[config.mk]
export PLATFORM = asap7
export DESIGN_NAME = logic_gate_unit
export DESIGN_NICKNAME = d
export VERILOG_FILES = /design/src/rtl/logic_gate_unit.sv
export SDC_FILE = /design/constraint.sdc
export NUM_CORES = 1
export LEC_CHECK = 0
export BUFFER_PORTS_ARGS = -buffer_cell BUFx4_ASAP7_75t_R
export CAP_MARGIN = 20
export CORE_MARGIN = 1.2
export CORE_UTILIZATION = 40
export CORNER = TC
export DETAILED_ROUTE_END_ITERATION = 8
export GPL_TIMING_DRIVEN = 0
export MAX_ROUTING_LAYER = M5
export PLACE_DENSITY_LB_ADDON = 0.2
export SYNTH_ARGS = -nofsm -noshare
export SYNTH_HDL_FRONTEND = slang
export SYNTH_SLANG_ARGS = --single-unit
[constraint.sdc]
# times in ps, capacitances in fF
create_clock -name clk -period 320 [get_ports clk]
set_input_delay 48 -clock clk [delete_from_list [all_inputs] [get_ports clk]]
set_output_delay 48 -clock clk [all_outputs]
set_load 2 [all_outputs]
[src/rtl/logic_gate_unit.sv]
// logic_gate_unit: registered WIDTH-bit bitwise logic unit, eight ops,
// valid/ready on both sides, result flags and saturating all-ones counter.
//
// Ports:
//   clk, rst_n          clock, asynchronous active-low reset
//   in_valid/in_ready   operand handshake (op_a, op_b, op_sel)
//   out_valid/out_ready result handshake (result, all_ones, any_one)
//   match_cnt, clr_cnt  saturating count of consumed all-ones results
//   pop_cnt             ones count of result (only with LGU_POPCOUNT_EN)
//
// Build option: define LGU_POPCOUNT_EN to add the pop_cnt port and logic.
module logic_gate_unit #(
    parameter int WIDTH = 8,
    parameter int CNT_W = 8
) (
    input  logic             clk,
    input  logic             rst_n,
    input  logic             in_valid,
    output logic             in_ready,
    input  logic [WIDTH-1:0] op_a,
    input  logic [WIDTH-1:0] op_b,
    input  logic [2:0]       op_sel,
    output logic             out_valid,
    input  logic             out_ready,
    output logic [WIDTH-1:0] result,
    output logic             all_ones,
    output logic             any_one,
    output logic [CNT_W-1:0] match_cnt,
    input  logic             clr_cnt
`ifdef LGU_POPCOUNT_EN
    ,
    output logic [$clog2(WIDTH+1)-1:0] pop_cnt
`endif
);

    typedef enum logic {
        EMPTY = 1'b0,
        FULL  = 1'b1
    } state_t;

    state_t           state_q;
    logic [WIDTH-1:0] res_q;
    logic [WIDTH-1:0] res_d;
    logic             all_q;
    logic             any_q;
    logic [CNT_W-1:0] cnt_q;
    logic [CNT_W-1:0] cnt_d;
    logic             accept;
    logic             consume;

    // Single-entry output stage: a slot frees up in the same cycle
    // the downstream takes the held result.
    assign out_valid = (state_q == FULL);
    assign in_ready  = !out_valid || out_ready;
    assign accept    = in_valid && in_ready;
    assign consume   = out_valid && out_ready;

    always_comb begin
        res_d = '0;
        unique case (op_sel)
            3'b000: res_d = op_a & op_b;
            3'b001: res_d = op_a | op_b;
            3'b010: res_d = op_a ^ op_b;
            3'b011: res_d = ~(op_a & op_b);
            3'b100: res_d = ~(op_a | op_b);
            3'b101: res_d = ~(op_a ^ op_b);
            3'b110: res_d = op_a;
            3'b111: res_d = ~op_a;
        endcase
    end

    // Clear wins over a coincident increment; count sticks at all-ones.
    always_comb begin
        cnt_d = cnt_q;
        if (clr_cnt) begin
            cnt_d = '0;
        end else if (consume && all_q && (cnt_q != '1)) begin
            cnt_d = cnt_q + 1'b1;
        end
    end

`ifdef LGU_POPCOUNT_EN
    logic [$clog2(WIDTH+1)-1:0] pc_q;
    logic [$clog2(WIDTH+1)-1:0] pc_d;

    always_comb begin
        pc_d = '0;
        for (int i = 0; i < WIDTH; i++) begin
            pc_d = pc_d + {{($clog2(WIDTH+1)-1){1'b0}}, res_d[i]};
        end
    end

    always_ff @(posedge clk or negedge rst_n) begin
        if (!rst_n) begin
            pc_q <= '0;
        end else if (accept) begin
            pc_q <= pc_d;
        end
    end

    assign pop_cnt = pc_q;
`endif

    always_ff @(posedge clk or negedge rst_n) begin
        if (!rst_n) begin
            state_q <= EMPTY;
            res_q   <= '0;
            all_q   <= 1'b0;
            any_q   <= 1'b0;
            cnt_q   <= '0;
        end else begin
            cnt_q <= cnt_d;
            if (accept) begin
                res_q <= res_d;
                all_q <= &res_d;
                any_q <= |res_d;
            end
            case (state_q)
                EMPTY: if (accept) state_q <= FULL;
                FULL:  if (consume && !accept) state_q <= EMPTY;
                default: state_q <= EMPTY;
            endcase
        end
    end

    assign result    = res_q;
    assign all_ones  = all_q;
    assign any_one   = any_q;
    assign match_cnt = cnt_q;

endmodule
==> results.yml, run 1 <==
status:
  status: "completed"
clocking:
  cts_hold_buf: 0
  post_cts_resized: 0
  htree_levels: 1
  cts_root_buffer: "BUFx2"
  cts_made_buffers: 3
  cts_tree: "built"
  cts_buffer_depth: 2
  cts.sink_count: 19
  clk_pin_slew_ps: 33
  insertion_delay_ps: 46
  post-cts-setup-buffers: 0
placement:
  place_area_um2: 29.6
  place.gp.congestion: 0.574
  place_hpwl_um: 393
  portBuffers: 43
  dp.cells: 315
timing:
  setup_viol: 0
  period_share_pct: 85.0
  slew_viol_final: 0
  tightest_slew_ps: 66.6
  min_period_ps: 272
  skew_ps: 4.46
  final_hold_viol_count: 0
  fmax_ghz: 3.68
  setup_tns_ps: 0
  slew_headroom_pct: 79.2
  grt_setup_unrepaired: "no"
drt:
  drt_iter0_markers: 36
  drtAntennaViolNets: 0
  drtPass1Iterations: 3
  routedWlPerCell_um: 1.52
  vias: 1980
  vias_per_cell: 6.19
  drc: 0
  routed_wl_um: 485
worst_setup_path:
  critPathMaxFanout: 5
  worstSetupStartpointType: "register"
  path_buf_inv: 0
  rrSetupSlack_ps: 48
  worstReg2RegStart: "match_cnt[4]"
  timing.critical_path.from: "match_cnt[4]"
  critical_path_depth: 6
  cp_cell_sequence: "OR5x1 -> OA211x2 -> NAND2x1 -> OR3x1 -> XNOR2x2 -> NOR2x1"
  cpLargestDelayFamily: "simple AND/OR/NAND/NOR gates"
  cp-end-kind: "register"
  critPathCapture: "match_cnt[5]"
  cp.arrival_ps: 305
  worst-endpoint-required_ps: 353
  critPathKind: "reg2reg"
  cp_slowest_cell: "DFFASRHQNx1"
  r2r_cells: 6
  r2r-end: "match_cnt[5]"
  slowest_delay_ps: 78
cells_and_area:
  multi_input_area_um2: 13.0
  final_area_um2: 30.0
  synthToLayoutAreaGrowth_pct: 31.8
  layout-drive-gt1-share_pct: 42.5
  layout.cells.non_filler: 320
  final_common_cell: "BUFx4"
  layout_common_cells: "43 x BUFx4, 39 x INVx1, 24 x OA211x2, 22 x AND3x1"
  fillCellCount: 315
  antenna_cells: 0
  fin_nets: 291
  seq_area_um2: 7.20
power_and_ir_drop:
  power_frac_seq_pct: 32.3
  p_clk_share_pct: 25.0
  p_per_area_nw_per_um2: 5850
  p_leak_nw: 23.4
  p_sw_share_pct: 32.7
  power.total_mw: 0.176
  ir_drop_mv: 1.55
  comb_power_share_pct: 42.7
  p_sw_mw: 0.0575
  p_int_mw: 0.118
die:
  dieWidth_um: 9.95
  start_util_pct: 41.7
  io_pins: 44
  dieArea_um2: 99.0
  rows: 27
  die_h_um: 9.95
  coreArea_um2: 54.7
synthesis:
  ys_ff_latch: 19
  yosysTopAreaCell: "DFFASRHQNx1"
  ys_top_cells_by_area: "DFFASRHQNx1 32%, OA211x2 12%, AND3x1 8.4%"
  yosys.area.top_type_share_pct: 31.6
  yosysWarnings: 1
  seq_area_frac_synth_pct: 31.6
  netlist_area_um2: 22.8
  synthCells: 200
  yosysUniqueCellTypes: 25
  avgSynthCellArea_um2: 0.114
grt:
  grt_pass1_wl_um: 822
  grt_use_total_pct: 8.12
  overflow: 0
  grt_max_degree: 20
  grt_pass1_vias: 1839
flow_run:
  maxCapViolCount: 0
hold_path:
  hp-class: "in2reg"
-- metrics by stage --
| step | hold WS (ps) | util [%] | worst slack, ps |
|---|---|---|---|
| 6_report | 14.8 | 54.9 | 47.9 |
| 5_1_grt | 11.6 | 54.9 | 39.4 |
| 4_1_cts | 0.337 | 54.8 | 47.9 |
| 3_5_place_dp | 57.3 | 54.0 | 27.7 |
| 3_3_place_gp | 56.9 | 54.0 | 28.5 |
| 2_1_floorplan | 26.8 | - | 62.0 |
-- worst min-delay path by stage --
stage                     slack (ps)  startpoint  depth (start not counted)           end
after global placement            57       rst_n                          1  match_cnt[7]
after detailed placement          57       rst_n                          1  match_cnt[6]
after floorplan                   27       rst_n                          0      all_ones
after global routing              12     clr_cnt                          2  match_cnt[0]
after CTS                        0.3       rst_n                          1  match_cnt[7]
final                             15     clr_cnt                          2  match_cnt[0]
-- cells in the mapped netlist, drive strengths merged --
master / count
AND2: 15
AND3: 22
AND4: 2
AO21: 13
AO32: 1
AOI21: 1
AOI211: 1
BUF: 8
DFFASRHQN: 19
INV: 41
NAND2: 6
NOR2: 10
OA21: 9
OA211: 24
OA22: 1
OA33: 1
OR2: 4
OR3: 2
OR4: 15
OR5: 3
TIEHI: 1
XNOR2: 1
-- layout make-up --
class | instances | share of cell area (%)
Buffer | 8 | 2.47
Timing Repair Buffer | 44 | 14.8
Multi-Input combinational cell | 131 | 43.1
Tie cell | 19 | 2.77
Clock buffer | 4 | 1.41
Inverter | 41 | 6.16
Sequential cell | 19 | 24.0
Tap cell | 54 | 5.24
-- routing by layer --
| layer | vias up | global-route usage [%] | wire, µm |
|---|---|---|---|
| M4 | 21 | 1.27 | 31 |
| M2 | 1063 | 15.1 | 214 |
| M7 | - | - | 0 |
| M1 | 811 | - | - |
| M6 | 0 | - | 0 |
| M5 | 0 | 2.43 | 20 |
| M3 | 85 | 11.6 | 219 |
-- sequential cells by signal, summed over array words and instances, names as in the netlist --
name	count
result	8
any_one	1
all_ones	1
match_cnt	8
out_valid	1
-- power groups by stage --
stage,sequential (mW),clock [mW],combinational (mW)
floorplan,0.0584,0,0.0484
global placement,0.0585,0,0.0749
detailed placement,0.0586,0,0.0751
CTS,0.0569,0.0451,0.0753
global route,0.0571,0.0470,0.0795
finish,0.0568,0.0440,0.0751
-- cell families (layout without fill, tap and decap cells) --
| family | Yosys count | after routing | synth area share (%) |
|---|---|---|---|
| xor+xnor | 1 | 1 | 0.703 |
| flops | 19 | 19 | 31.6 |
| other cells | 1 | 19 | 0.192 |
| compound gates | 51 | 51 | 24.4 |
| buf+inv | 49 | 97 | 11.4 |
| simple gates | 79 | 79 | 31.8 |
(Power assumes the default switching activity.)
==> run 2: changes to the inputs <==
--- a/config.mk
+++ b/config.mk
@@ -14,6 +14,7 @@
 export GPL_TIMING_DRIVEN = 0
 export MAX_ROUTING_LAYER = M5
 export PLACE_DENSITY_LB_ADDON = 0.2
+export RECOVER_POWER = 100
 export SYNTH_ARGS = -nofsm -noshare
 export SYNTH_HDL_FRONTEND = slang
 export SYNTH_SLANG_ARGS = --single-unit
==> run 2 against run 1 <==
Net effect:
- design area barely moved
- worst hold slack barely moved
- global-route usage did not move
- non-clock buffer count did not move
- clock power barely moved
- utilization fell by 0.053 points
- sequential share of layout area barely moved
- critical endpoint unchanged
- worst setup slack barely moved
- critical path type unchanged
- largest power group unchanged
==> results.yml, run 2 (synthesis results as in run 1) <==
status:
  status: "completed"
timing:
  fmax_ghz: 3.68
  slew_headroom_pct: 74.0
  tightest_slew_ps: 83.3
  final_hold_viol_count: 0
  grt_setup_unrepaired: "no"
  min_period_ps: 272
  slew_viol_final: 0
  period_share_pct: 85.0
  skew_ps: 4.47
  setup_tns_ps: 0
  setup_viol: 0
die:
  rows: 27
  io_pins: 44
  dieWidth_um: 9.95
  die_h_um: 9.95
  dieArea_um2: 99.0
  start_util_pct: 41.7
  coreArea_um2: 54.7
cells_and_area:
  final_area_um2: 30.0
  multi_input_area_um2: 13.0
  fin_nets: 291
  layout_common_cells: "42 x BUFx4, 39 x INVx1, 24 x OA211x2, 22 x AND3x1"
  synthToLayoutAreaGrowth_pct: 31.7
  fillCellCount: 315
  antenna_cells: 0
  seq_area_um2: 7.20
  layout-drive-gt1-share_pct: 42.5
  final_common_cell: "BUFx4"
power_and_ir_drop:
  p_clk_share_pct: 25.0
  power_frac_seq_pct: 32.3
  p_int_mw: 0.118
  p_sw_share_pct: 32.7
  ir_drop_mv: 1.55
  comb_power_share_pct: 42.6
  p_sw_mw: 0.0575
  p_leak_nw: 23.4
  p_per_area_nw_per_um2: 5860
worst_setup_path:
  worstSetupStartpointType: "register"
  cp-end-kind: "register"
  critPathKind: "reg2reg"
  worst-endpoint-required_ps: 353
  cp.arrival_ps: 305
  cp_slowest_cell: "DFFASRHQNx1"
  cpLargestDelayFamily: "simple AND/OR/NAND/NOR gates"
  critical_path_depth: 6
  r2r_cells: 6
  r2r-end: "match_cnt[5]"
  path_buf_inv: 0
  slowest_delay_ps: 78
  cp_cell_sequence: "OR5x1 -> OA211x2 -> NAND2x1 -> OR3x1 -> XNOR2x2 -> NOR2x1"
  timing.critical_path.from: "match_cnt[4]"
  critPathMaxFanout: 5
  rrSetupSlack_ps: 48
  worstReg2RegStart: "match_cnt[4]"
  critPathCapture: "match_cnt[5]"
drt:
  vias_per_cell: 6.18
  vias: 1979
  drc: 0
  routedWlPerCell_um: 1.52
  drtPass1Iterations: 3
  routed_wl_um: 486
  drtAntennaViolNets: 0
  drt_iter0_markers: 36
placement:
  place_area_um2: 29.6
  portBuffers: 43
  place.gp.congestion: 0.574
  place_hpwl_um: 393
grt:
  grt_use_total_pct: 8.12
  overflow: 0
  busiest_layer: "M2"
  grt_max_degree: 20
  grt_pass1_wl_um: 822
  groute.layer.m4.usage_pct: 1.27
  grt_pass1_vias: 1839
  gr-usage-m3_pct: 11.6
  grtUsagem2_pct: 15.1
clocking:
  post_cts_resized: 0
  cts_tree: "built"
  cts.sink_count: 19
  cts_root_buffer: "BUFx2"
  cts_buffer_depth: 2
  insertion_delay_ps: 46
  cts_made_buffers: 3
  htree_levels: 1
  clk_pin_slew_ps: 33
flow_run:
  maxCapViolCount: 0
hold_path:
  hp-class: "in2reg"
## run 2: layer usage
layer,wire (µm),vias up
M6,0,0
M1,-,811
M5,20,0
M2,214,1062
M4,31,21
M7,0,-
M3,219,85
## run 2: worst min-delay path by stage
| stage | start | to | cells past startpoint |
|---|---|---|---|
| detailed placement | rst_n | match_cnt[6] | 1 |
| finish | clr_cnt | match_cnt[0] | 2 |
| CTS | rst_n | match_cnt[7] | 1 |
| floorplan | rst_n | all_ones | 0 |
| global route | clr_cnt | match_cnt[0] | 2 |
| global placement | rst_n | match_cnt[7] | 1 |
## run 2: power groups by stage
stage	clock network, mW	registers (mW)	logic [mW]
floorplan	0	0.0584	0.0484
global placement	0	0.0585	0.0749
detailed placement	0	0.0586	0.0751
CTS	0.0451	0.0569	0.0753
global route	0.0470	0.0571	0.0793
finish	0.0440	0.0568	0.0750
## run 2: what timing repair did
item | 4_1_cts | 5_1_grt
hold buffers | 0 | 1
hold endpoints to repair | 0 | 5
setup buffers | 0 | 0
## run 2: layout make-up
type | count | share of cell area, %
multi-input cells | 131 | 43.2
clock buffers | 4 | 1.41
well taps | 54 | 5.25
inverters | 41 | 6.17
tie cells | 19 | 2.77
repair buffers | 44 | 14.8
flip-flops and latches | 19 | 24.0
plain buffers | 8 | 2.48
## run 2: through the flow
stage                     setup slack [ps]  util [%]  instances  hold slack, ps  total power [mW]
final                                 48.0      54.9        320            14.8             0.176
after global routing                  39.4      54.9        320            11.6             0.183
after CTS                             47.9      54.8        319           0.337             0.177
after detailed placement              27.7      54.0        315            57.3             0.134
after global placement                28.5      54.0        315            56.9             0.133
after floorplan                       62.0         -        218            26.8             0.107
==> run 3: changes to the inputs <==
--- a/config.mk
+++ b/config.mk
@@ -11,7 +11,6 @@
 export CORE_UTILIZATION = 40
 export CORNER = TC
 export DETAILED_ROUTE_END_ITERATION = 8
-export GPL_TIMING_DRIVEN = 0
 export MAX_ROUTING_LAYER = M5
 export PLACE_DENSITY_LB_ADDON = 0.2
 export RECOVER_POWER = 100
==> run 3 against run 2 <==
Net effect:
- routed wire length shrank 4.3%
- clock power shrank 23%
- sequential power is essentially flat
- final cell count shrank 1.6%
- global-route usage shrank 0.48 points
- register-to-register slack is essentially flat
- critical path type is now in2reg
- highest routed layer unchanged
==> results.yml, run 3 (synthesis results as in run 1) <==
worst_setup_path:
  worstSetupStartpointType: "input pin"
  cp_slowest_cell: "OA211x2"
  slowest_delay_ps: 65
  cp_cell_sequence: "BUFx4 -> INVx1 -> OA211x2 -> OR4x1 -> AND2x2 -> OR5x1 -> OA22x2"
  cp-end-kind: "register"
  path_buf_inv: 2
  critical_path_depth: 7
  cp.arrival_ps: 327
  critPathKind: "in2reg"
  r2r_cells: 6
  critPathMaxFanout: 16
  worst-endpoint-required_ps: 363
  cpLargestDelayFamily: "simple AND/OR/NAND/NOR gates"
placement:
  place.gp.congestion: 0.591
  dp.cells: 310
  place_area_um2: 29.1
  place_hpwl_um: 369
  post-place-ws_ps: 28.8
  portBuffers: 43
die:
  rows: 27
  dieWidth_um: 9.95
  die_h_um: 9.95
  dieArea_um2: 99.0
  io_pins: 44
  coreArea_um2: 54.7
  start_util_pct: 41.7
cells_and_area:
  layout-drive-gt1-share_pct: 41.0
  seq_area_um2: 7.20
  layout_common_cells: "42 x BUFx4, 40 x INVx1, 24 x OA211x2, 22 x AND3x1"
  layout.cells.non_filler: 315
  fillCellCount: 320
  fin_nets: 286
  synthToLayoutAreaGrowth_pct: 28.8
  multi_input_area_um2: 13.0
  final_area_um2: 29.4
  final_common_cell: "BUFx4"
  antenna_cells: 0
clocking:
  clk_pin_slew_ps: 31
  post-cts-setup-buffers: 0
  cts_buffer_depth: 2
  cts_made_buffers: 3
  post_cts_resized: 0
  cts.sink_count: 19
  insertion_delay_ps: 46
  cts_tree: "built"
  cts_root_buffer: "BUFx2"
  htree_levels: 1
  cts_hold_buf: 0
drt:
  vias_per_cell: 6.17
  drtAntennaViolNets: 0
  drt_iter0_markers: 67
  routedWlPerCell_um: 1.48
  drtPass1Iterations: 2
  routed_wl_um: 465
  wl_m2_um: 213
  m4RoutedLength_um: 33
  vias: 1945
  wl_m3_um: 197
  drc: 0
flow_run:
  maxCapViolCount: 0
timing:
  slew_viol_final: 0
  grt_setup_unrepaired: "no"
  slew_headroom_pct: 64.0
  setup_tns_ps: 0
  timing.final.ws_setup_ps: 35.7
  skew_ps: 4.19
  tightest_slew_ps: 115
  period_share_pct: 88.8
  setup_viol: 0
  min_period_ps: 284
  fmax_ghz: 3.52
  final_hold_viol_count: 0
power_and_ir_drop:
  power.total_mw: 0.164
  p_leak_nw: 22.5
  p_per_area_nw_per_um2: 5570
  ir_drop_mv: 1.30
hold_path:
  hp-class: "in2reg"
  whs_path_depth: 2
status:
  status: "completed"
grt:
  overflow: 0
  grt_pass1_wl_um: 774
  grt_max_degree: 25
  grt_pass1_vias: 1742
  grt_use_total_pct: 7.64
==> run 3: cell types whose count changed in the layout (fill, tap and decap cells not counted), sizes merged <==
cell	change
BUF	-5
==> run 3: where the power goes <==
group | internal (mW) | total (mW) | switching (mW) | leakage, nW
Sequential | 0.0552 | 0.0568 | 0.00162 | 3.06
Combinational | 0.0392 | 0.0730 | 0.0338 | 19.2
Clock | 0.0128 | 0.0338 | 0.0211 | 0.273
==> run 3: final timing paths <==
path,startpoint,endpoint,slack (ps)
hold / removal,clr_cnt,match_cnt[0],16
max in group asynchronous,rst_n,match_cnt[1],274
min in group asynchronous,rst_n,match_cnt[7],21
setup reg to reg,match_cnt[4],match_cnt[5],48
setup / recovery,op_sel[0],any_one,36
hold reg to reg,match_cnt[6],match_cnt[6],66
==> run 3: layout make-up <==
| class | instances | share of cell area, % |
|---|---|---|
| inverter | 41 | 6.20 |
| tie | 19 | 2.83 |
| timing repair buffer | 47 | 16.0 |
| tap | 54 | 5.36 |
| multi-input combinational | 131 | 44.1 |
| sequential | 19 | 24.5 |
| clock buffer | 4 | 0.993 |
==> run 3: per-layer routing <==
layer	GRT usage, %	share of wire (%)
M7	-	0
M6	-	0
M5	2.52	4.5
M4	0.987	7.1
M3	9.96	42
M2	15.4	46
==> run 3: per-stage QoR <==
step	hold slack (ps)	util, %
final	16.2	53.7
after CTS	1.42	53.7
after detailed placement	57.2	53.1
after global routing	13.8	53.7
after global placement	57.3	53.1
after floorplan	26.8	-
